File: src/rtl/cache_fill_fsm.sv
// cache_fill_fsm: miss-handling controller between the L1 arrays and pipelined
// main memory. A miss stalls the pipeline, streams one block out of memory into
// the data array, writes the tag last and then releases the stall.
// Optional build macro: CACHE_FILL_CRITICAL_WORD_FIRST_EN starts both the issue
// and receive sequences at the missing word and wraps within the block.
// Every output is forced to zero while rst is high.
module cache_fill_fsm #(
  parameter int ADDR_W          = 16,
  parameter int WORDS_PER_BLOCK = 8,
  parameter int MEM_LATENCY     = 4
) (
  input  logic              clk,
  input  logic              rst,
  input  logic              miss_detected,
  input  logic [ADDR_W-1:0] miss_address,
  input  logic              memory_data_valid,
  input  logic [15:0]       memory_data_in,
  output logic              fsm_busy,
  output logic              memory_read_en,
  output logic [ADDR_W-1:0] memory_address,
  output logic              write_data_array,
  output logic [ADDR_W-1:0] cache_word_address,
  output logic [15:0]       cache_data_out,
  output logic              write_tag_array
);

  localparam int OFF_W      = $clog2(WORDS_PER_BLOCK);
  localparam int CNT_W      = OFF_W + 1;
  localparam int BYTE_OFF_W = OFF_W + 1;
  localparam logic [ADDR_W-1:0] BLOCK_MASK   = ADDR_W'(2 * WORDS_PER_BLOCK - 1);
  localparam logic [CNT_W-1:0]  CNT_FULL     = CNT_W'(WORDS_PER_BLOCK);
  localparam logic [CNT_W-1:0]  CNT_LAST     = CNT_W'(WORDS_PER_BLOCK - 1);

  // The controller never waits on latency itself, but a zero-latency memory
  // would break the issue/receive pipelining it assumes.
  if (MEM_LATENCY < 1) begin : g_bad_latency
    $error("cache_fill_fsm: MEM_LATENCY must be at least 1");
  end

  typedef enum logic [1:0] {
    IDLE,
    FILL,
    TAG
  } state_t;

  state_t            state, state_next;
  logic [CNT_W-1:0]  issue_cnt, issue_cnt_next;
  logic [CNT_W-1:0]  recv_cnt, recv_cnt_next;
  logic [ADDR_W-1:0] block_base, block_base_next;
  logic [OFF_W-1:0]  issue_off, recv_off;

`ifdef CACHE_FILL_CRITICAL_WORD_FIRST_EN
  logic [OFF_W-1:0]  start_off, start_off_next;

  // Word offset of the missing access, latched with the block base so both
  // sequences begin at the critical word.
  always_ff @(posedge clk) begin
    if (rst) begin
      start_off <= '0;
    end else begin
      start_off <= start_off_next;
    end
  end

  // Offsets wrap inside the block because the sum is truncated to OFF_W bits.
  always_comb begin
    start_off_next = start_off;
    if (state == IDLE && miss_detected) begin
      start_off_next = miss_address[BYTE_OFF_W-1:1];
    end
    issue_off = start_off + issue_cnt[OFF_W-1:0];
    recv_off  = start_off + recv_cnt[OFF_W-1:0];
  end
`else
  // Plain fill order: both sequences start at word 0 of the block.
  always_comb begin
    issue_off = issue_cnt[OFF_W-1:0];
    recv_off  = recv_cnt[OFF_W-1:0];
  end
`endif

  // State, counters and latched block base.
  always_ff @(posedge clk) begin
    if (rst) begin
      state      <= IDLE;
      issue_cnt  <= '0;
      recv_cnt   <= '0;
      block_base <= '0;
    end else begin
      state      <= state_next;
      issue_cnt  <= issue_cnt_next;
      recv_cnt   <= recv_cnt_next;
      block_base <= block_base_next;
    end
  end

  // Next-state and output decode; requests and returned data are tracked by
  // independent counters so issue and receive can overlap in one cycle.
  always_comb begin
    state_next         = state;
    issue_cnt_next     = issue_cnt;
    recv_cnt_next      = recv_cnt;
    block_base_next    = block_base;
    fsm_busy           = 1'b0;
    memory_read_en     = 1'b0;
    memory_address     = '0;
    write_data_array   = 1'b0;
    cache_word_address = '0;
    cache_data_out     = memory_data_in;
    write_tag_array    = 1'b0;

    case (state)
      IDLE: begin
        fsm_busy = miss_detected;
        if (miss_detected) begin
          block_base_next = miss_address & ~BLOCK_MASK;
          issue_cnt_next  = '0;
          recv_cnt_next   = '0;
          state_next      = FILL;
        end
      end
      FILL: begin
        fsm_busy = 1'b1;
        if (issue_cnt < CNT_FULL) begin
          memory_read_en = 1'b1;
          memory_address = block_base + {{(ADDR_W-BYTE_OFF_W){1'b0}}, issue_off, 1'b0};
          issue_cnt_next = issue_cnt + 1'b1;
        end
        if (memory_data_valid && recv_cnt < CNT_FULL) begin
          write_data_array   = 1'b1;
          cache_word_address = block_base + {{(ADDR_W-BYTE_OFF_W){1'b0}}, recv_off, 1'b0};
          recv_cnt_next      = recv_cnt + 1'b1;
          if (recv_cnt == CNT_LAST) begin
            state_next = TAG;
          end
        end
      end
      TAG: begin
        fsm_busy        = 1'b1;
        write_tag_array = 1'b1;
        state_next      = IDLE;
      end
      default: begin
        state_next = IDLE;
      end
    endcase

    if (rst) begin
      fsm_busy           = 1'b0;
      memory_read_en     = 1'b0;
      memory_address     = '0;
      write_data_array   = 1'b0;
      cache_word_address = '0;
      cache_data_out     = '0;
      write_tag_array    = 1'b0;
    end
  end

endmodule

File: config.mk
export PLATFORM = asap7
export DESIGN_NAME = cache_fill_fsm
export DESIGN_NICKNAME = d
export VERILOG_FILES = /design/src/rtl/cache_fill_fsm.sv
export SDC_FILE = /design/constraint.sdc
export NUM_CORES = 1
export LEC_CHECK = 0
export ABC_AREA = 1
export CORE_ASPECT_RATIO = 1.1
export CORE_UTILIZATION = 45
export CORNER = TC
export CTS_BUF_LIST = BUFx4_ASAP7_75t_R
export CTS_CLUSTER_DIAMETER = 8
export CTS_CLUSTER_SIZE = 25
export DETAILED_ROUTE_END_ITERATION = 12
export DONT_BUFFER_PORTS = 1
export PLACE_DENSITY = 0.67
export SLEW_MARGIN = 5
export SYNTH_ARGS = -nofsm -noshare
export SYNTH_HDL_FRONTEND = slang
export SYNTH_SLANG_ARGS = --single-unit
File: constraint.sdc
# times in ps, capacitances in fF
create_clock -name clk -period 380 [get_ports clk]
set_input_delay 57 -clock clk [delete_from_list [all_inputs] [get_ports clk]]
set_output_delay 57 -clock clk [all_outputs]
set_load 5 [all_outputs]
==> results of run 1 <==
[state kept, by name, indices dropped and copies added, names as in the netlist]
name / count
block_base: 12
recv_cnt: 4
state: 2
issue_cnt: 4
[where the power goes]
group | switching [mW] | internal (mW)
combinational | 0.0344 | 0.0132
sequential | 0.00344 | 0.0735
clock | 0.0206 | 0.0151
[cell type report]
type / count / area share
repair buffers: 6 / 0.02183
clock buffers: 3 / 0.01274
multi-input cells: 114 / 0.5555
flip-flops and latches: 22 / 0.2668
inverters: 37 / 0.07156
well taps: 54 / 0.06549
clock inverters: 1 / 0.002426
tie cells: 2 / 0.003639
[through the flow]
stage	power [mW]	instance area [um2]	hold slack [ps]
global route	0.1654	24.04	0.05543
floorplan	0.1291	23.20	51.10
CTS	0.1608	23.82	0.5771
detailed placement	0.1269	23.39	52.31
global placement	0.1264	23.39	52.34
finish	0.1603	24.04	1.436
[worst paths after layout]
path,endpoint,cells after the start,from
setup / recovery,cache_word_address[4],3,state[1]$_SDFFE_PP0P_
setup reg to reg,recv_cnt[0]$_SDFFE_PP0P_,6,state[0]$_SDFFE_PP0P_
hold reg to reg,block_base[10]$_SDFFE_PP0P_,1,block_base[10]$_SDFFE_PP0P_
hold / removal,block_base[15]$_SDFFE_PP0P_,2,miss_address[15]
[worst max-delay path, delay by kind of cell (launching register included)]
family	cells	cell delay (ps)
DFF	1	89
and+or+nand+nor	3	135
[per-layer routing]
layer  vias up  GRT usage  wire, um  part of all wire
M2         746     0.1098       138              0.32
M7           -          0         0                 0
M5           0    0.03231        36             0.084
M1         583          -         -                 -
M6           0          0         0                 0
M4          41    0.04436        67              0.16
M3         116     0.1220       184              0.43
[cells by family after synthesis]
logic type / after synthesis / share of synthesized area
and+or+nand+nor: 84 / 0.4156
other: 1 / 0.001889
AOI/OAI and AO/OA: 30 / 0.1612
DFF: 22 / 0.2771
buffers and inverters: 50 / 0.1442
[layout by cell type, fill, tap and decap left out, types with 2 or more instances in the layout]
| master | n |
|---|---|
| BUFx2_ASAP7_75t_R | 4 |
| AND3x1_ASAP7_75t_R | 21 |
| AND2x2_ASAP7_75t_R | 19 |
| AO21x1_ASAP7_75t_R | 4 |
| AND3x4_ASAP7_75t_R | 11 |
| NAND3x1_ASAP7_75t_R | 3 |
| NAND2x1_ASAP7_75t_R | 12 |
| NOR2x2_ASAP7_75t_R | 3 |
| AOI21x1_ASAP7_75t_R | 9 |
| BUFx4_ASAP7_75t_R | 3 |
| OAI21x1_ASAP7_75t_R | 4 |
| NAND2x2_ASAP7_75t_R | 3 |
| TIELOx1_ASAP7_75t_R | 2 |
| NOR2x1_ASAP7_75t_R | 9 |
| DFFHQNx1_ASAP7_75t_R | 22 |
| OAI22x1_ASAP7_75t_R | 12 |
| INVx2_ASAP7_75t_R | 4 |
| INVx1_ASAP7_75t_R | 33 |
==> qor.csv, run 1 <==
metric,value,unit
post-route clock skew,2.403,ps
number of non-filler instances in the completed layout,239,
Synth Flop Type,DFFHQNx1_ASAP7_75t_R,
setup total negative slack,0,ps
via count,1486,
number of pins with negative max-slew slack in the final report,0,
antenna diode count,0,
first-pass GRT wire length,665,um
kind of critical path,reg -> out,
Mean Syn Cell Area,0.1238,um2
routed wire length,427,um
cell with the most instances after synthesis,INVx1_ASAP7_75t_R,
unrepaired setup endpoints after global routing,no,
initial standard-cell utilization of the core,0.4668,
fin crit share,0.8914,
hold violation total from the final report,0,
largest net degree at the start of global routing,39,
CP Data Arrival Time,282,ps
Synth-to-Final Area Change,3.841,%
Cell Pwr Density,6669,nW/um2
type of origin of the critical path,register,
global route total overflow,0,
horizontal die dimension,8.839,um
count of unresolved DRC violations after routing,0,
fraction of synthesized cell area taken by the top area cell type,0.2771,
footprint of the flip-flops and latches,6.415,um2
post-layout min period,338.7,ps
router iterations before antenna repair,2,
cells along the critical path,NAND2x2 -> NOR2x2 -> AND3x1,
area of the core,49.60,um2
Hold Path Class,in -> reg,
Die Outline Area,84.17,um2
sequential-to-total area share from yosys stat,0.2771,
number of DRC violations after detailed-routing iteration 0,22,
multi-input gate area in the final layout,13.36,um2
via density per instance,6.218,
post-route ant nets,0,
deepest clock path buffer count,2,
post-synthesis sequential element count,22,
standby leakage power,19.20,nW
Register-to-Register Setup Slack,128,ps
number of gates resized after cts,0,
slowest cell on the critical path,DFFHQNx1_ASAP7_75t_R,
Post-Place Cells,231,
final setup violation count,0,
Tightest Pin Transition,107.0,ps
worst-path maximum fanout,16,
yosys warns,1,
final layout net count,222,
RD Place Congestion,0.5381,
TritonCTS clock tree,done,
"FFs w/ async S/R, synth",0,
Critical Path End Type,output pin,
required time worst endpoint,323,ps
f_max,2.952,GHz
final core utilization,0.4847,
floorplan row count,27,
post-synth top area cell,DFFHQNx1_ASAP7_75t_R,
number of max-cap violations,0,
CTS HTree Levels,1,
detailed placement HPWL,350.9,um
top cells by area in the synthesized netlist,"DFFHQNx1_ASAP7_75t_R, AND3x4_ASAP7_75t_R, AND3x1_ASAP7_75t_R, OAI22x1_ASAP7_75t_R, AND2x2_ASAP7_75t_R",
Post-CTS Setup Inserts,0,
slew margin rel.,0.6656,
clock root buffer,BUFx4_ASAP7_75t_R,
total standard cell area after synthesis,23.15,um2
IO Count,88,
most frequent cells after synthesis,"INVx1_ASAP7_75t_R, DFFHQNx1_ASAP7_75t_R, AND3x1_ASAP7_75t_R, AND2x2_ASAP7_75t_R",
worst setup slack after placement,99.41,ps
sink count of the clock tree,22,
critical path's largest stage delay,89,ps
count of fill cells added during filler insertion,248,
post-synthesis cell type count,25,
overall routing resource usage,0.06267,
run status,completed,
routed len/inst,1.787,um
total of buffers placed on input and output ports,0,
PnR worst setup slack,41.27,ps
VDD IR-drop max,1.499,mV
TritonCTS Buffers,3,
count of hold-fix buffers inserted at cts,1,
vias in the first global route,1469,
Skew-Pair Late Insertion Delay,52,ps
Post-Syn Instances,187,
proportion of layout cells with a drive suffix above 1,0.2865,
clock input transition at the sequential cells of the worst setup and hold paths,24,ps
floorplan die height,9.523,um
Power figures use the tool's default switching activity.
==> inputs of run 2 (changes only) <==
--- a/config.mk
+++ b/config.mk
@@ -14,6 +14,7 @@
 export CTS_CLUSTER_SIZE = 25
 export DETAILED_ROUTE_END_ITERATION = 12
 export DONT_BUFFER_PORTS = 1
+export GPL_TIMING_DRIVEN = 0
 export PLACE_DENSITY = 0.67
 export SLEW_MARGIN = 5
 export SYNTH_ARGS = -nofsm -noshare
==> run 2 against run 1 <==
Compared with the run above: critical endpoint is now memory_address[10]; clock power rose by 2%; die area did not move; first-iteration DRC count grew 27%; combinational power rose by 13%; core utilization up 2.4 points; power increased by 4.2%; register-to-register slack improved by 22 ps; global-route usage is 0.73 points higher; maximum frequency decreased by 1.6%; worst hold slack worse by 0.73 ps; largest cell class unchanged; setup slack got worse by 5.3 ps; largest power group unchanged; final area rose by 4.9%.
==> qor.csv, run 2 (synthesis gave the netlist of run 1 again) <==
metric,value,unit,change
unrepaired setup endpoints after global routing,no,,
Critical Path End Type,output pin,,
TritonCTS clock tree,done,,
global route total overflow,0,,unchanged
standby leakage power,21.31,nW,+11%
VDD IR-drop max,1.599,mV,+6.6%
area of the core,49.60,um2,unchanged
internal cell power,106.2,uW,+4.3%
relative contribution of the clock network to total power,0.219,,-0.003
count of unresolved DRC violations after routing,0,,unchanged
final layout net count,230,,+3.6%
most used cells in the layout excluding fill and tap cells,"INVx1_ASAP7_75t_R, DFFHQNx1_ASAP7_75t_R, AND3x1_ASAP7_75t_R",,
PnR worst setup slack,35.92,ps,-5.347 ps
vias in the first global route,1565,,+6.5%
Die Outline Area,84.17,um2,unchanged
Post-CTS Setup Inserts,0,,unchanged
final setup violation count,0,,unchanged
first-pass GRT wire length,743,um,+12%
via density per instance,6.130,,-1.4%
RD Place Congestion,0.5363,,-0.33%
"flip-flop count of the largest register, all copies and words added",12,,unchanged
share of total power in combinational logic,0.322,,+0.025
slew margin rel.,0.7323,,+0.06666
type of origin of the critical path,register,,
total of buffers placed on input and output ports,0,,unchanged
Flop pwr share,0.460,,-0.020
post-layout min period,344.1,ps,+5.347 ps
Synth-to-Final Area Change,8.879,%,
routed wire length,475,um,+11%
number of gates resized after cts,0,,unchanged
largest reg by FF count,block_base,,
post-route ant nets,0,,unchanged
worst setup slack after placement,96.60,ps,-2.812 ps
routed len/inst,1.923,um,+7.6%
hold violation total from the final report,0,,unchanged
number of pins with negative max-slew slack in the final report,0,,unchanged
via count,1514,,+1.9%
Regs by FF count,"block_base (12), issue_cnt (4), recv_cnt (4)",,
post-route clock skew,2.500,ps,+0.09729 ps
count of hold-fix buffers inserted at cts,0,,-1
switching share of power,0.3644,,about the same
"most common cell after layout, fill and taps aside",INVx1_ASAP7_75t_R,,
number of max-cap violations,0,,unchanged
clock input transition at the sequential cells of the worst setup and hold paths,25,ps,about the same
CTS HTree Levels,1,,unchanged
number of DRC violations after detailed-routing iteration 0,28,,+27%
Cell Pwr Density,6627,nW/um2,-0.62%
Tightest Pin Transition,85.66,ps,-21.33 ps
kind of critical path,reg -> out,,
f_max,2.906,GHz,-1.6%
CP Data Arrival Time,287,ps,+5 ps
sink count of the clock tree,22,,unchanged
Hold Path Class,in -> reg,,
IO Count,88,,unchanged
total power consumption of the routed design,167.1,uW,+4.2%
setup total negative slack,0,ps,unchanged
Register-to-Register Setup Slack,150,ps,+22 ps
detailed placement HPWL,398.9,um,+14%
initial standard-cell utilization of the core,0.4668,,unchanged
Skew-Pair Late Insertion Delay,53,ps,about the same
run status,completed,,
TritonCTS Buffers,3,,unchanged
required time worst endpoint,323,ps,about the same
deepest clock path buffer count,2,,unchanged
floorplan die height,9.523,um,unchanged
largest net degree at the start of global routing,13,,-67%
floorplan row count,27,,unchanged
horizontal die dimension,8.839,um,unchanged
router iterations before antenna repair,3,,+1
total net switching power,60.88,uW,+4.1%
fin crit share,0.9055,,+0.01407
worst-path maximum fanout,10,,-6
antenna diode count,0,,unchanged
proportion of layout cells with a drive suffix above 1,0.3161,,+0.02958
overall routing resource usage,0.06997,,+0.007296
clock root buffer,BUFx4_ASAP7_75t_R,,
run 2: path summary, 6_finish.rpt:
check | startpoint | end | depth (start not counted)
max | state[1]$_SDFFE_PP0P_ | memory_address[10] | 4
min reg2reg | block_base[5]$_SDFFE_PP0P_ | block_base[5]$_SDFFE_PP0P_ | 1
max reg2reg | state[1]$_SDFFE_PP0P_ | block_base[10]$_SDFFE_PP0P_ | 4
min | miss_address[15] | block_base[15]$_SDFFE_PP0P_ | 2
run 2: area by class of cell:
cell class	instances	area, um2
Fill cell	256	24.39
Multi-Input combinational cell	114	13.36
Sequential cell	22	6.415
Inverter	37	1.720
Buffer	13	1.618
Tap cell	54	1.575
Clock buffer	3	0.3062
Tie cell	2	0.08748
Timing Repair Buffer	1	0.07290
Clock inverter	1	0.05832
run 2: power groups by stage:
stage / Combinational [mW] / Clock [mW] / Sequential [mW]
2_1_floorplan: 0.0497 / 0 / 0.0793
3_3_place_gp: 0.0533 / 0 / 0.0796
3_5_place_dp: 0.0539 / 0 / 0.0797
4_1_cts: 0.0540 / 0.0369 / 0.0768
5_1_grt: 0.0561 / 0.0387 / 0.0770
6_report: 0.0538 / 0.0365 / 0.0768
run 2: routing by layer:
metal / GRT usage / part of all wire / wire (um) / up-vias
M5: 0.02918 / 0.074 / 35 / 0
M3: 0.1345 / 0.44 / 208 / 120
M1: - / - / - / 599
M7: 0 / 0 / 0 / -
M2: 0.1345 / 0.33 / 159 / 757
M6: 0 / 0 / 0 / 0
M4: 0.04485 / 0.15 / 71 / 38
run 2: metrics by stage:
step	area (um2)	cells	util	hold WS [ps]
after CTS	25.14	246	0.5068	0.4637
after floorplan	23.20	188	-	51.10
after detailed placement	24.77	242	0.4994	52.30
after global placement	24.77	242	0.4994	52.44
final	25.21	247	0.5082	0.7024
after global routing	25.21	247	0.5082	0.4377
run 2: critical path, cell delays in order (launching register included):
cell and delay [ps]:
DFFHQNx1_ASAP7_75t_R 90, INVx2_ASAP7_75t_R 31, NOR3x2_ASAP7_75t_R 28, BUFx3_ASAP7_75t_R 33, AND3x1_ASAP7_75t_R 48
==> inputs of run 3 (changes only) <==
--- a/config.mk
+++ b/config.mk
@@ -7,7 +7,7 @@
 export LEC_CHECK = 0
 export ABC_AREA = 1
 export CORE_ASPECT_RATIO = 1.1
-export CORE_UTILIZATION = 45
+export CORE_UTILIZATION = 65
 export CORNER = TC
 export CTS_BUF_LIST = BUFx4_ASAP7_75t_R
 export CTS_CLUSTER_DIAMETER = 8
@@ -15,7 +15,7 @@
 export DETAILED_ROUTE_END_ITERATION = 12
 export DONT_BUFFER_PORTS = 1
 export GPL_TIMING_DRIVEN = 0
-export PLACE_DENSITY = 0.67
+export PLACE_DENSITY = 0.89
 export SLEW_MARGIN = 5
 export SYNTH_ARGS = -nofsm -noshare
 export SYNTH_HDL_FRONTEND = slang
==> run 3 against run 2 <==
Compared with the run above: the flow now finishes with violations (hold timing); routed wire length decreased by 2.5%; final area rose by 0.35%; register-to-register slack better by 3 ps; core utilization up 25 points; power increased by 1.5%; global-route usage is 1.9 points higher; worst hold slack got worse by 0.95 ps; via count increased by 2.6%; sequential power is essentially flat; critical path type unchanged; critical endpoint is now memory_address[7].
==> qor.csv, run 3 (synthesis gave the netlist of run 1 again) <==
metric,value,unit,change
Die Outline Area,63.51,um2,-25%
area of the core,33.36,um2,-33%
Regs by FF count,"block_base (12), issue_cnt (4), recv_cnt (4)",,
standby leakage power,21.68,nW,+1.7%
count of unresolved DRC violations after routing,0,,unchanged
largest reg by FF count,block_base,,
post-route clock skew,1.668,ps,-0.8317 ps
floorplan row count,22,,-19%
via count,1553,,+2.6%
post-route ant nets,0,,unchanged
global route total overflow,0,,unchanged
required time worst endpoint,323,ps,about the same
Hold WS,-0.2483,ps,-0.9507 ps
VDD IR-drop max,4.769,mV,+200%
final layout net count,235,,+2.2%
critical path's largest stage delay,89,ps,about the same
antenna diode count,0,,unchanged
slowest cell on the critical path,DFFHQNx1_ASAP7_75t_R,,
Post-Place Cells,232,,-4.1%
Cell Pwr Density,6704,nW/um2,+1.2%
unrepaired setup endpoints after global routing,no,,
violated checks,hold timing,,
vias in the first global route,1532,,-2.1%
number of non-filler instances in the completed layout,242,,-2.0%
hold violation total from the final report,1,,+1
"most common cell after layout, fill and taps aside",INVx1_ASAP7_75t_R,,
proportion of layout cells with a drive suffix above 1,0.3333,,+0.01727
Worst path top cell family by delay,flip-flops,,
post-layout min period,343.1,ps,-0.9798 ps
f_max,2.915,GHz,+0.29%
sink count of the clock tree,22,,unchanged
total of buffers placed on input and output ports,0,,unchanged
RD Place Congestion,0.5356,,-0.13%
deepest clock path buffer count,2,,unchanged
overall routing resource usage,0.08848,,+0.01851
PnR worst setup slack,36.90,ps,+0.9798 ps
number of max-cap violations,0,,unchanged
buffer and inverter count on the worst path,2,,unchanged
routed wire length,463,um,-2.5%
floorplan die height,8.259,um,-13%
"flip-flop count of the largest register, all copies and words added",12,,unchanged
router iterations before antenna repair,3,,unchanged
clock input transition at the sequential cells of the worst setup and hold paths,26,ps,about the same
CTS HTree Levels,1,,unchanged
CP Data Arrival Time,286,ps,about the same
via density per instance,6.417,,+4.7%
routed len/inst,1.913,um,-0.51%
fin crit share,0.9029,,-0.002578
TritonCTS clock tree,done,,
worst setup slack after placement,98.75,ps,+2.159 ps
number of pins with negative max-slew slack in the final report,0,,unchanged
TritonCTS Buffers,3,,unchanged
IO Count,88,,unchanged
first-pass GRT wire length,728,um,-2.0%
cells along the critical path,INVx2 -> NOR3x2 -> BUFx3 -> AND3x1,,
most used cells in the layout excluding fill and tap cells,"INVx1_ASAP7_75t_R, DFFHQNx1_ASAP7_75t_R, AND3x1_ASAP7_75t_R",,
Hold Path Class,in -> reg,,
slew margin rel.,0.7338,,+0.001467
run status,"complete, but fails checks",,
horizontal die dimension,7.690,um,-13%
kind of critical path,reg -> out,,
detailed placement HPWL,386.4,um,-3.1%
Critical Path End Type,output pin,,
type of origin of the critical path,register,,
number of DRC violations after detailed-routing iteration 0,11,,-61%
worst-path maximum fanout,10,,unchanged
final setup violation count,0,,unchanged
Skew-Pair Late Insertion Delay,53,ps,about the same
Synth-to-Final Area Change,9.257,%,
clock root buffer,BUFx4_ASAP7_75t_R,,
largest net degree at the start of global routing,14,,+1
initial standard-cell utilization of the core,0.6941,,+0.2273
Tightest Pin Transition,85.19,ps,-0.4694 ps
setup total negative slack,0,ps,unchanged
==> run 3: routing by layer <==
layer,share of wire,wire [um],GRT usage
M2,0.31,142,0.1621
M3,0.47,216,0.1780
M4,0.16,74,0.05453
M5,0.065,30,0.03731
M6,0,0,0
M7,0,0,0
==> run 3: repair_timing <==
item | CTS | global route
endpoints found under the hold margin | 3 | 3
resized for setup | 0 | 0
hold buffers | 3 | 3
setup buffers | 0 | 0
==> run 3: cell type report <==
cell class | instances | area, um2
buffer | 13 | 1.618
clock buffer | 3 | 0.3062
clock inverter | 1 | 0.07290
fill | 160 | 8.063
inverter | 37 | 1.720
multi-input combinational | 114 | 13.36
sequential | 22 | 6.415
tap | 44 | 1.283
tie | 2 | 0.08748
timing repair buffer | 6 | 0.4374
==> run 3: worst paths after layout <==
path,startpoint,endpoint,slack (ps),cells past startpoint
max,state[1]$_SDFFE_PP0P_,memory_address[7],37,4
min,miss_address[10],block_base[10]$_SDFFE_PP0P_,-0.2,2
max reg2reg,state[1]$_SDFFE_PP0P_,block_base[10]$_SDFFE_PP0P_,153,4
min reg2reg,block_base[14]$_SDFFE_PP0P_,block_base[14]$_SDFFE_PP0P_,52,1
==> run 3: where the power goes <==
group	switching (mW)	leakage [nW]	total, mW	internal (mW)
sequential	0.00332	4.90	0.0768	0.0735
combinational	0.0364	16.3	0.0547	0.0182
clock	0.0226	0.435	0.0381	0.0155
total	0.0623	21.7	0.170	0.107
==> run 3: per-stage QoR <==
step | total power, mW | hold slack (ps) | util | area [um2]
2_1_floorplan | 0.1291 | 51.10 | - | 23.20
3_3_place_gp | 0.1322 | 52.49 | 0.7338 | 24.48
3_5_place_dp | 0.1334 | 52.56 | 0.7338 | 24.48
4_1_cts | 0.1694 | 0.02814 | 0.7517 | 25.08
5_1_grt | 0.1738 | 0.06908 | 0.7583 | 25.30
6_report | 0.1696 | -0.2483 | 0.7583 | 25.30
